### config.mk
export PLATFORM = asap7
export DESIGN_NAME = sqrt_result_fifo_flat
export DESIGN_NICKNAME = d
export VERILOG_FILES = /design/src/rtl/sqrt_pkg.sv /design/src/rtl/sqrt_result_fifo_if.sv /design/src/rtl/sqrt_result_fifo_rise_detect.sv /design/src/rtl/sqrt_result_fifo.sv /design/src/flat_wrapper.sv
export SDC_FILE = /design/constraint.sdc
export NUM_CORES = 1
export LEC_CHECK = 0
export ABC_AREA = 0
export ABC_CLOCK_PERIOD_IN_PS = 460
export BUFFER_PORTS_ARGS = -buffer_cell BUFx4_ASAP7_75t_R
export CAP_MARGIN = 20
export CORE_UTILIZATION = 50
export CORNER = BC
export DETAILED_ROUTE_END_ITERATION = 10
export MAX_ROUTING_LAYER = M5
export PLACE_DENSITY = 0.81
export SYNTH_ARGS = -nofsm -noshare
export SYNTH_HDL_FRONTEND = slang
export SYNTH_SLANG_ARGS = --single-unit
### constraint.sdc
# times in ps, capacitances in fF
create_clock -name clk -period 460 [get_ports clk]
set_input_delay 23 -clock clk [delete_from_list [all_inputs] [get_ports clk]]
set_output_delay 23 -clock clk [all_outputs]
set_load 2 [all_outputs]
### src/rtl/sqrt_pkg.sv
// sqrt_pkg: shared widths for the square-root datapath and its result FIFO.
package sqrt_pkg;
  localparam int SQRT_ROOT_W     = 8;
  localparam int SQRT_FIFO_DEPTH = 4;
  localparam int SQRT_PTR_W      = $clog2(SQRT_FIFO_DEPTH);
  localparam int SQRT_CNT_W      = SQRT_PTR_W + 1;
endpackage

### src/rtl/sqrt_result_fifo_if.sv
// sqrt_result_fifo_if: valid/ready result stream from the FIFO head to its consumer.
interface sqrt_result_fifo_if
  import sqrt_pkg::*;
#(
  parameter int DATA_WIDTH = SQRT_ROOT_W
);
  logic                  res_valid_o;
  logic                  res_ready_i;
  logic [DATA_WIDTH-1:0] res_data_o;
  modport master (output res_valid_o, res_data_o, input res_ready_i);
  modport slave  (input res_valid_o, res_data_o, output res_ready_i);
endinterface

### src/rtl/sqrt_result_fifo_rise_detect.sv
// rise_detect: one-cycle pulse on a 0->1 transition of d; RST_VAL=1 suppresses a pulse for d held high through reset.
module rise_detect #(
  parameter logic RST_VAL = 1'b1
) (
  input  logic clk,
  input  logic rst,
  input  logic d,
  output logic rise
);
  logic q;
  always_ff @(posedge clk or posedge rst)
    if (rst) q <= RST_VAL;
    else     q <= d;
  assign rise = d & ~q;
endmodule

### src/rtl/sqrt_result_fifo.sv
// sqrt_result_fifo: show-ahead FIFO capturing the datapath root on each rising edge of ready_i.
module sqrt_result_fifo
  import sqrt_pkg::*;
#(
  parameter int DATA_WIDTH = SQRT_ROOT_W,
  parameter int DEPTH      = SQRT_FIFO_DEPTH
) (
  input  logic                     clk,
  input  logic                     rst,
  input  logic                     ready_i,
  input  logic [DATA_WIDTH-1:0]    root_i,
  sqrt_result_fifo_if.master       res,
  output logic [$clog2(DEPTH):0]   count_o,
  output logic                     full_o,
  output logic                     empty_o,
  output logic                     overflow_o,
  input  logic                     clr_ovf_i
);
  localparam int PW = $clog2(DEPTH);
  localparam int CW = PW + 1;
  logic [DATA_WIDTH-1:0] mem [DEPTH];
  logic [PW-1:0]         wr_ptr, rd_ptr;
  logic [CW-1:0]         count;
  logic                  capture, pop, wr, ovf_set;
  rise_detect #(.RST_VAL(1'b1)) u_rise (
    .clk  (clk),
    .rst  (rst),
    .d    (ready_i),
    .rise (capture)
  );
  assign full_o          = count == CW'(DEPTH);
  assign empty_o         = count == '0;
  assign count_o         = count;
  assign res.res_valid_o = ~empty_o;
  assign res.res_data_o  = mem[rd_ptr];
  assign pop             = res.res_valid_o & res.res_ready_i;
  // When full, a simultaneous pop frees the head slot, which is also the tail slot.
  assign wr              = capture & (~full_o | pop);
  assign ovf_set         = capture & full_o & ~pop;
  always_ff @(posedge clk)
    if (wr) mem[wr_ptr] <= root_i;
  always_ff @(posedge clk or posedge rst)
    if (rst) begin
      wr_ptr     <= '0;
      rd_ptr     <= '0;
      count      <= '0;
      overflow_o <= 1'b0;
    end else begin
      wr_ptr     <= wr ? wr_ptr + PW'(1) : wr_ptr;
      rd_ptr     <= pop ? rd_ptr + PW'(1) : rd_ptr;
      count      <= count + CW'(wr) - CW'(pop);
      overflow_o <= ovf_set ? 1'b1 : clr_ovf_i ? 1'b0 : overflow_o;
    end
endmodule
### src/flat_wrapper.sv
// flat-port wrapper written by rule: the top's interface ports become plain ports
module sqrt_result_fifo_flat import sqrt_pkg::*;
#(
  parameter int DATA_WIDTH = SQRT_ROOT_W,
  parameter int DEPTH      = SQRT_FIFO_DEPTH
)
  (clk, rst, ready_i, root_i, count_o, full_o, empty_o, overflow_o, clr_ovf_i, res_res_valid_o, res_res_data_o, res_res_ready_i);
  sqrt_result_fifo_if #(.DATA_WIDTH(DATA_WIDTH)) res_i ();
  input  logic clk;
  input  logic rst;
  input  logic ready_i;
  input  logic [DATA_WIDTH-1:0] root_i;
  output logic [$clog2(DEPTH):0] count_o;
  output logic full_o;
  output logic empty_o;
  output logic overflow_o;
  input  logic clr_ovf_i;
  output wire logic [$bits(res_i.res_valid_o)-1:0] res_res_valid_o;
  output wire logic [$bits(res_i.res_data_o)-1:0] res_res_data_o;
  input wire logic [$bits(res_i.res_ready_i)-1:0] res_res_ready_i;
  assign res_res_valid_o = res_i.res_valid_o;
  assign res_res_data_o = res_i.res_data_o;
  assign res_i.res_ready_i = res_res_ready_i;
  sqrt_result_fifo #(.DATA_WIDTH(DATA_WIDTH), .DEPTH(DEPTH)) u_core (.clk(clk), .rst(rst), .ready_i(ready_i), .root_i(root_i), .res(res_i), .count_o(count_o), .full_o(full_o), .empty_o(empty_o), .overflow_o(overflow_o), .clr_ovf_i(clr_ovf_i));
endmodule
==> results of run 1 <==
## layer usage
layer,vias up,global-route usage (%),share of wire (%)
M4,30,1.55,8.1
M5,0,3.76,5.9
M7,-,-,0
M2,998,17.0,39
M6,0,-,0
M1,775,-,-
M3,105,13.7,47
## final cells by class
type	count	area [µm²]	share of cell area (%)
flip-flops and latches	41	12.7	37.6
well taps	54	1.57	4.65
tie cells	9	0.394	1.16
clock buffers	8	0.991	2.92
repair buffers	33	3.19	9.42
inverters	29	1.33	3.91
multi-input cells	137	13.7	40.3
## repair_timing
item                       in CTS  in global routing
hold buffers                    4                  2
setup endpoints to repair       0                  0
hold endpoints to repair       10                  3
setup buffers                   0                  0
## worst min-delay path, stage by stage
cell and delay, ps:
BUFx4 18, AOI21x1 8, NOR2x1 7
## report_power, final
| group | internal [mW] | total (mW) | switching (mW) | leakage, nW |
|---|---|---|---|---|
| Sequential | 0.246 | 0.309 | 0.0631 | 5.85 |
| Clock | 0.0515 | 0.0970 | 0.0455 | 0.805 |
| Combinational | 0.228 | 0.385 | 0.157 | 13.0 |
## cell families (layout without fill, tap and decap cells)
logic type | Yosys count | count (layout)
XOR/XNOR | 6 | 6
other | 1 | 9
buffers and inverters | 38 | 70
adder cells (fa/ha/maj) | 1 | 1
AO/OA/AOI/OAI | 64 | 64
flip-flops | 41 | 41
AND/OR/NAND/NOR | 66 | 66
## how the worst max path moves through the flow
stage                                      start                     endpoint  slack (ps)
global route        u_core.rd_ptr[0]$_DFFE_PP0P_            res_res_data_o[2]         193
finish              u_core.rd_ptr[0]$_DFFE_PP0P_            res_res_data_o[2]         201
floorplan            u_core.count_o[2]$_DFF_PP0_  u_core.count_o[2]$_DFF_PP0_         264
CTS                 u_core.rd_ptr[0]$_DFFE_PP0P_            res_res_data_o[1]         201
global placement    u_core.rd_ptr[0]$_DFFE_PP0P_            res_res_data_o[1]         252
detailed placement  u_core.rd_ptr[0]$_DFFE_PP0P_            res_res_data_o[2]         249
## synth_stat cells, drive strengths merged (2+ instances only)
| cell | instances |
|---|---|
| BUF | 9 |
| NAND2 | 38 |
| DFFHQN | 32 |
| NOR2 | 2 |
| INV | 29 |
| AND3 | 17 |
| OA21 | 24 |
| DFFASRHQN | 9 |
| XNOR2 | 6 |
| AND2 | 4 |
| OR2 | 3 |
| AO21 | 26 |
| OA211 | 10 |
## stage by stage
stage	setup slack, ps	std cells	instance area, µm²	util [%]
after floorplan	264	225	29.1	-
after global placement	252	297	32.5	58.9
after detailed placement	249	297	32.5	58.9
after CTS	201	309	33.8	61.2
after global routing	193	311	33.9	61.5
final	201	311	33.9	61.5
## flip-flops by register name (all words and copies together) (netlist names)
register / count
u_core.count_o: 3
u_core.rd_ptr: 2
u_core.u_rise.q: 1
u_core.mem: 32
u_core.wr_ptr: 2
u_core.overflow_o: 1
==> impl_metrics.csv, run 1 <==
group,metric,value,unit
status,status,"finished, final reports clean",
timing,clock-skew-final,5.22,ps
timing,maxSlewViolCount,0,
global_routing,gr-total-overflow,0,
clocking,cts_root_buf,"BUFx2",
timing,worst-slew-pin-transition,112,ps
worst_setup_path,path_class,"reg -> out",
worst_setup_path,reg2reg_from,"u_core.count_o[2]$_DFF_PP0_",
floorplanning,start_util,52.2,%
detailed_routing,drtPass1Iterations,2,
synth,async_flop_share,22.0,%
synth,synthCells,217,
worst_hold_path,hp-class,"in -> reg",
floorplanning,die_area,91.9,µm²
floorplanning,pin_count,28,
worst_setup_path,path_cells,"INVx4 -> NAND2x1 -> OA21x2 -> AO21x1 -> BUFx4",
synth,synth_ff_type,"DFFHQNx1",
synth,synth.top_cell.area_share,32.4,%
clocking,post_cts_resized,0,
synth,synth_area_leaders,"DFFHQNx1, DFFASRHQNx1, NAND2x1",
global_routing,grt_first_pass_wirelength,826,µm
finish,final_common_cell,"NAND2x1",
finish,mostFrequentLayoutCells,"NAND2x1, DFFHQNx1, INVx1, BUFx4, OA21x2",
floorplanning,coreArea,55.1,µm²
detailed_routing,wl_m4,41,µm
worst_setup_path,critical-path-top-delay-family,"flip-flops",
detailed_routing,wl_m3,236,µm
detailed_routing,avgRoutedWirePerCell,1.63,µm
synth,synth_area_leader_cell,"DFFHQNx1",
worst_hold_path,whs_path_depth,3,
worst_setup_path,cp_data_required_time,437,ps
clocking,cts_buffers,5,
detailed_routing,drcViolationCount,0,
clocking,clkSinkCount,41,
synth,synthSimpleGateAreaFrac,20.5,%
worst_hold_path,min_to,"u_core.rd_ptr[0]$_DFFE_PP0P_",
run,max_cap_violations,0,
floorplanning,die_h,9.59,µm
placement,finalWeightedCongestion,0.556,
clocking,clk_pin_slew,31,ps
worst_setup_path,critPathBufInv,2,
synth,syn_area_per_cell,0.133,µm²
timing,tns,0,ps
worst_setup_path,cp.arrival,236,ps
detailed_routing,dr_total_vias,1908,
synth,ys.warnings.count,1,
finish,drive_gt1_share,39.7,%
worst_setup_path,reg2reg_depth,6,
timing,setup_viol,0,
synth,ys_seq_elements,41,
detailed_routing,via_per_inst,6.14,
floorplanning,die_w,9.59,µm
synth,synth_compound_area_share,22.9,%
power_and_ir_drop,ir_drop,3.67,mV
power_and_ir_drop,power.total,0.791,mW
worst_setup_path,critPathMaxFanout,18,
power_and_ir_drop,power_density,23300,mW/mm²
synth,netlist_area,28.8,µm²
timing,hold_violations,0,
global_routing,first_global_vias,1823,
timing,min_period,259,ps
placement,hpwlAfterDp,361,µm
synth,synthAdderAreaFrac,0.709,%
floorplanning,num_rows,27,
power_and_ir_drop,p_leak,19.6,nW
timing,post-route-period-util,56.4,%
clocking,cts-htree-levels,2,
worst_setup_path,slowest_stage,"DFFASRHQNx1",
worst_setup_path,crit_path_max_incr_delay,92,ps
finish,antennaDiodeCount,0,
synth,synth.distinct_cells,27,
clocking,cts_buffer_depth,2,
finish,syn2layout_area_growth,17.8,%
placement,portBuffers,27,
global_routing,grt_util_all_layers,9.56,%
timing,timing.hold.ws,0.504,ps
finish,nNetsFinal,270,
detailed_routing,ant_nets,0,
synth,yosysSeqAreaShare,44.3,%
global_routing,grt_max_degree,19,
worst_setup_path,r2r_end,"u_core.count_o[2]$_DFF_PP0_",
detailed_routing,wl_m2,198,µm
detailed_routing,drt_iter0_markers,26,
finish,fillers,305,
clocking,cts_tree,"built",
detailed_routing,routed_wl,507,µm
worst_setup_path,reg2reg_slack,254,ps
timing,max_freq,3.86,GHz
timing,slew_headroom,64.9,%
worst_hold_path,hp-start,"res_res_ready_i",
worst_setup_path,cp_num_cells,5,
synth,synth_comb_area_leader,"compound AO/OA/AOI/OAI gates",
worst_setup_path,end_kind,"output pin",
timing,rsz0062_at_grt,"false",
synth,synth-xor-area-share,3.34,%
clocking,clock_latency,41,ps
worst_setup_path,critPathLaunchType,"flop",
(Power assumes the default switching activity.)
==> inputs of run 2 (changes only) <==
- ABC_CLOCK_PERIOD_IN_PS: 460 -> 270
- clock period: 460 -> 270 ps (I/O delays scaled with it)
==> impl_metrics.csv, run 2 (same netlist as run 1, synthesis figures left out) <==
group,metric,value,unit
detailed_routing,via_per_inst,6.12,
timing,hold_violations,0,
clocking,cts_buffer_depth,2,
timing,clock-skew-final,3.59,ps
finish,largest_register_ffs,32,
detailed_routing,wl_m4,30,µm
worst_hold_path,min_to,"u_core.rd_ptr[0]$_DFFE_PP0P_",
timing,min_period,216,ps
finish,nNetsFinal,282,
detailed_routing,dr_total_vias,1977,
placement,finalWeightedCongestion,0.546,
detailed_routing,drt_iter0_markers,36,
finish,final_common_cell,"NAND2x1",
worst_setup_path,reg2reg_from,"u_core.count_o[2]$_DFF_PP0_",
worst_setup_path,reg2reg_depth,6,
finish,syn2layout_area_growth,20.3,%
placement,portBuffers,27,
floorplanning,die_area,91.9,µm²
detailed_routing,drtPass1Iterations,4,
clocking,cts_setup_buffers,0,
floorplanning,die_w,9.59,µm
worst_hold_path,whs_path_depth,4,
global_routing,grt_first_pass_wirelength,823,µm
finish,regMostFlops,"u_core.mem",
clocking,cts-htree-levels,2,
timing,max_freq,4.64,GHz
power_and_ir_drop,power_density,38600,mW/mm²
timing,slew_headroom,67.0,%
clocking,clk_pin_slew,28,ps
timing,worst-slew-pin-transition,106,ps
floorplanning,die_h,9.59,µm
detailed_routing,drcViolationCount,0,
power_and_ir_drop,p_leak,20.0,nW
finish,mostFrequentLayoutCells,"NAND2x1, DFFHQNx1, INVx1, BUFx4, OA21x2",
detailed_routing,routed_wl,501,µm
global_routing,grt_util_all_layers,9.34,%
timing,rsz0062_at_grt,"false",
global_routing,first_global_vias,1810,
timing,setup_viol,0,
worst_hold_path,hp-start,"res_res_ready_i",
worst_setup_path,cp.arrival,202,ps
clocking,cts_tree,"built",
timing,post-route-period-util,79.8,%
global_routing,gr-total-overflow,0,
worst_setup_path,critPathLaunchType,"flop",
finish,drive_gt1_share,42.4,%
worst_setup_path,cp_data_required_time,257,ps
timing,setup_ws,54.4,ps
timing,maxSlewViolCount,0,
floorplanning,coreArea,55.1,µm²
worst_setup_path,critPathMaxFanout,18,
timing,timing.hold.ws,3.74,ps
worst_setup_path,end_kind,"output pin",
finish,fin_util,62.8,%
status,status,"finished, final reports clean",
global_routing,grt_max_degree,19,
worst_setup_path,reg2reg_slack,65,ps
worst_setup_path,path_class,"reg -> out",
detailed_routing,wl_m3,245,µm
clocking,clkSinkCount,41,
placement,post-place-ws,66.9,ps
detailed_routing,wl_m2,201,µm
clocking,cts_buffers,5,
floorplanning,start_util,52.2,%
detailed_routing,avgRoutedWirePerCell,1.55,µm
floorplanning,pin_count,28,
detailed_routing,ant_nets,0,
clocking,cts_root_buf,"BUFx2",
clocking,clock_latency,40,ps
floorplanning,num_rows,27,
power_and_ir_drop,ir_drop,6.25,mV
placement,hpwlAfterDp,355,µm
worst_hold_path,hp-class,"in -> reg",
worst_setup_path,r2r_end,"u_core.count_o[2]$_DFF_PP0_",
run,max_cap_violations,0,
finish,antennaDiodeCount,0,
timing,tns,0,ps
## run 2: how the worst max path moves through the flow
stage	start	endpoint	slack, ps	cells after the start
after floorplan	u_core.count_o[2]$_DFF_PP0_	u_core.count_o[2]$_DFF_PP0_	74	6
after detailed placement	u_core.count_o[1]$_DFF_PP0_	u_core.count_o[2]$_DFF_PP0_	67	6
after global routing	u_core.rd_ptr[0]$_DFFE_PP0P_	res_res_data_o[2]	49	6
after global placement	u_core.count_o[1]$_DFF_PP0_	u_core.count_o[2]$_DFF_PP0_	71	6
final	u_core.rd_ptr[0]$_DFFE_PP0P_	res_res_data_o[1]	54	6
after CTS	u_core.rd_ptr[0]$_DFFE_PP0P_	res_res_data_o[2]	54	6
## run 2: report_power, final
| part | internal, mW | switching (mW) | total, mW |
|---|---|---|---|
| Sequential | 0.419 | 0.0776 | 0.497 |
| Combinational | 0.396 | 0.303 | 0.699 |
| Clock | 0.0624 | 0.0795 | 0.142 |
| Total | 0.877 | 0.460 | 1.34 |
## run 2: routing by layer
| layer | share of wire [%] | global-route usage (%) | up-vias |
|---|---|---|---|
| M1 | - | - | 799 |
| M2 | 40 | 16.0 | 1061 |
| M3 | 49 | 13.9 | 87 |
| M4 | 6.0 | 1.96 | 30 |
| M5 | 4.8 | 3.19 | 0 |
| M6 | 0 | - | 0 |
| M7 | 0 | - | - |
## run 2: layout make-up
class | count | area, µm²
fillers | 277 | 20.5
clock buffers | 7 | 0.714
clock inverters | 1 | 0.102
tie cells | 9 | 0.394
well taps | 54 | 1.57
inverters | 29 | 1.33
multi-input cells | 137 | 13.7
repair buffers | 45 | 4.10
flip-flops and latches | 41 | 12.7
## run 2: timing repair
item                                   in CTS  in global routing
hold buffers                               15                  1
setup endpoints to repair                   0                  0
resized for setup                           0                  0
endpoints found under the hold margin      30                  1
## run 2: critical path, cell delays in order, from the launching register on
cell	delay, ps
DFFASRHQNx1	43
BUFx3	27
INVx4	23
NAND2x1	16
OA21x2	17
AO21x1	14
BUFx4	19
## run 2: stage by stage
stage / total power, mW / area [µm²] / instances
finish: 1.34 / 34.6 / 323
global route: 1.38 / 34.6 / 323
CTS: 1.34 / 34.6 / 322
global placement: 1.19 / 32.6 / 299
detailed placement: 1.20 / 32.6 / 299
floorplan: 1.05 / 29.1 / 225
==> inputs of run 3 (changes only) <==
- ABC_AREA: 0 -> 1
- ABC_CLOCK_PERIOD_IN_PS: 270 -> 226
- clock period: 270 -> 226 ps (I/O delays scaled with it)
==> impl_metrics.csv, run 3 <==
group,metric,value,unit
clocking,cts-htree-levels,2,
worst_hold_path,hp-class,"in -> reg",
timing,hold_violations,0,
clocking,cts_root_buf,"BUFx2",
clocking,cts_setup_buffers,0,
finish,final_common_cell,"NOR2x1",
worst_hold_path,whs_path_depth,4,
synth,yosysSeqAreaShare,41.1,%
power_and_ir_drop,p_leak,19.5,nW
timing,setup_viol,0,
floorplanning,die_area,97.5,µm²
worst_setup_path,reg2reg_from,"u_core.count_o[1]$_DFF_PP0_",
global_routing,grt_max_degree,17,
finish,antennaDiodeCount,0,
detailed_routing,drcViolationCount,0,
finish,nNetsFinal,320,
worst_setup_path,cp_common_cell,"NOR2x1",
floorplanning,coreArea,59.2,µm²
global_routing,grt_first_pass_wirelength,882,µm
synth,synth.distinct_cells,23,
floorplanning,die_h,9.87,µm
worst_hold_path,hp-start,"root_i[5]",
timing,worst-slew-pin-transition,84.2,ps
synth,ys_seq_elements,41,
worst_setup_path,crit_path_max_incr_delay,61,ps
detailed_routing,ant_nets,0,
timing,post-route-period-util,94.7,%
timing,maxSlewViolCount,0,
placement,hpwlAfterDp,383,µm
clocking,cts_buffers,5,
worst_setup_path,path_class,"reg -> reg",
global_routing,first_global_vias,2001,
floorplanning,pin_count,28,
global_routing,grt_util_all_layers,9.20,%
timing,max_freq,4.67,GHz
synth,synth.top_cell.area_share,30.1,%
synth,synthCells,244,
synth,netlist_area,31.0,µm²
synth,syn_area_per_cell,0.127,µm²
timing,clock-skew-final,3.50,ps
synth,synth_area_leader_cell,"DFFHQNx1",
clocking,clock_latency,39,ps
run,max_cap_violations,0,
floorplanning,num_rows,28,
synth,ys.warnings.count,1,
worst_setup_path,r2r_end,"u_core.count_o[2]$_DFF_PP0_",
clocking,cts_tree,"built",
synth,async_flop_share,22.0,%
worst_setup_path,path_cells,"NAND2x2 -> NOR2x1 -> NOR2x1 -> XOR2x2 -> OR2x2 -> FAx1 -> XNOR2x2",
finish,largest_register_ffs,32,
worst_setup_path,critPathBufInv,0,
detailed_routing,routed_wl,531,µm
synth,ys_top_cells_by_count,"NOR2x1, INVx1, AO21x1, DFFHQNx1",
placement,finalWeightedCongestion,0.563,
worst_setup_path,critPathMaxFanout,4,
detailed_routing,via_per_inst,5.94,
timing,slew_headroom,73.7,%
worst_hold_path,min_to,"u_core.mem[2][5]$_DFFE_PP_",
worst_setup_path,critPathLaunchType,"flop",
finish,mostFrequentLayoutCells,"NOR2x1, INVx1, AO21x1, DFFHQNx1, BUFx4",
worst_setup_path,end_kind,"flop",
finish,syn2layout_area_growth,21.8,%
finish,drive_gt1_share,29.3,%
timing,tns,0,ps
power_and_ir_drop,ir_drop,7.37,mV
floorplanning,die_w,9.87,µm
synth,synth_area_leaders,"DFFHQNx1, NOR2x1, DFFASRHQNx1",
detailed_routing,avgRoutedWirePerCell,1.46,µm
detailed_routing,dr_total_vias,2156,
worst_setup_path,reg2reg_slack,12,ps
power_and_ir_drop,power_density,45100,mW/mm²
power_and_ir_drop,power.total,1.70,mW
timing,rsz0062_at_grt,"false",
detailed_routing,drtPass1Iterations,2,
status,status,"finished, final reports clean",
clocking,post_cts_resized,0,
worst_setup_path,critical-path-top-delay-family,"simple AND/OR/NAND/NOR gates",
worst_setup_path,cp.arrival,244,ps
clocking,clk_pin_slew,27,ps
clocking,hold_buffers,15,
clocking,cts_buffer_depth,2,
synth,synth_ff_type,"DFFHQNx1",
synth,synth_most_common_cell,"NOR2x1",
detailed_routing,drt_iter0_markers,22,
clocking,clkSinkCount,41,
worst_setup_path,slowest_stage,"DFFASRHQNx1",
worst_setup_path,reg2reg_depth,7,
placement,portBuffers,27,
worst_setup_path,cp_data_required_time,256,ps
floorplanning,start_util,52.4,%
global_routing,gr-total-overflow,0,
timing,min_period,214,ps
finish,regMostFlops,"u_core.mem",
run 3: cell types whose count changed after synthesis, moves of 15 or more:
cell and change:
OA21x2 -16, AO21x1 +15, NOR2x1 +43, AOI21x1 +16
NAND2x1 -29, INVx1 +17, AND3x1 -17, OAI21x1 +16
run 3: area by class of cell:
cell class | instances | area, µm²
multi-input combinational | 149 | 15.4
tap | 56 | 1.63
clock buffer | 8 | 0.627
inverter | 45 | 1.98
sequential | 41 | 12.7
timing repair buffer | 55 | 4.93
fill | 313 | 21.4
tie | 9 | 0.394
run 3: stage by stage:
| step | area (µm²) | util [%] | hold slack [ps] | instances | setup WS (ps) |
|---|---|---|---|---|---|
| CTS | 37.5 | 63.3 | 0.636 | 359 | 13.0 |
| finish | 37.7 | 63.8 | 0.475 | 363 | 12.1 |
| global route | 37.7 | 63.8 | 0.490 | 363 | 2.15 |
| global placement | 35.7 | 60.4 | 18.1 | 336 | 18.5 |
| floorplan | 31.3 | - | 1.33 | 252 | 14.5 |
| detailed placement | 35.7 | 60.4 | 18.2 | 336 | 14.9 |
run 3: worst max-delay path by stage:
| stage | start | end | slack, ps | cells past startpoint |
|---|---|---|---|---|
| 6_report | u_core.count_o[1]$_DFF_PP0_ | u_core.count_o[2]$_DFF_PP0_ | 12 | 7 |
| 5_1_grt | u_core.count_o[1]$_DFF_PP0_ | u_core.mem[2][1]$_DFFE_PP_ | 2 | 6 |
| 4_1_cts | u_core.count_o[1]$_DFF_PP0_ | u_core.count_o[2]$_DFF_PP0_ | 13 | 7 |
| 3_5_place_dp | u_core.count_o[1]$_DFF_PP0_ | u_core.mem[0][0]$_DFFE_PP_ | 15 | 6 |
| 3_3_place_gp | u_core.count_o[1]$_DFF_PP0_ | u_core.count_o[2]$_DFF_PP0_ | 19 | 7 |
| 2_1_floorplan | u_core.count_o[0]$_DFF_PP0_ | u_core.count_o[2]$_DFF_PP0_ | 14 | 7 |
run 3: worst reg2reg max path: stages (launching register included):
cell,delay [ps]
DFFASRHQNx1,61
NAND2x2,19
NOR2x1,16
NOR2x1,21
XOR2x2,28
OR2x2,18
FAx1,17
XNOR2x2,24
run 3: power breakdown:
group | switching [mW] | leakage (nW) | internal (mW) | total [mW]
Clock | 0.0869 | 0.391 | 0.0517 | 0.139
Combinational | 0.487 | 13.2 | 0.488 | 0.976
Sequential | 0.0728 | 5.89 | 0.514 | 0.587
run 3: cells by family after synthesis:
family	count (synthesis)	share of synthesized area, %
other	1	0.141
adder cells (fa/ha/maj)	1	0.659
buffers and inverters	53	8.94
AND/OR/NAND/NOR	65	20.2
flip-flops	41	41.1
AO/OA/AOI/OAI	75	24.8
XOR/XNOR	8	4.14
run 3: per-layer routing:
metal	track usage (%)	wire length, µm	part of all wire (%)	vias up
M1	-	-	-	870
M6	-	0	0	0
M5	2.54	21	4.0	0
M2	16.5	199	37	1147
M3	13.7	260	49	114
M4	1.86	50	9.4	25
M7	-	0	0	-
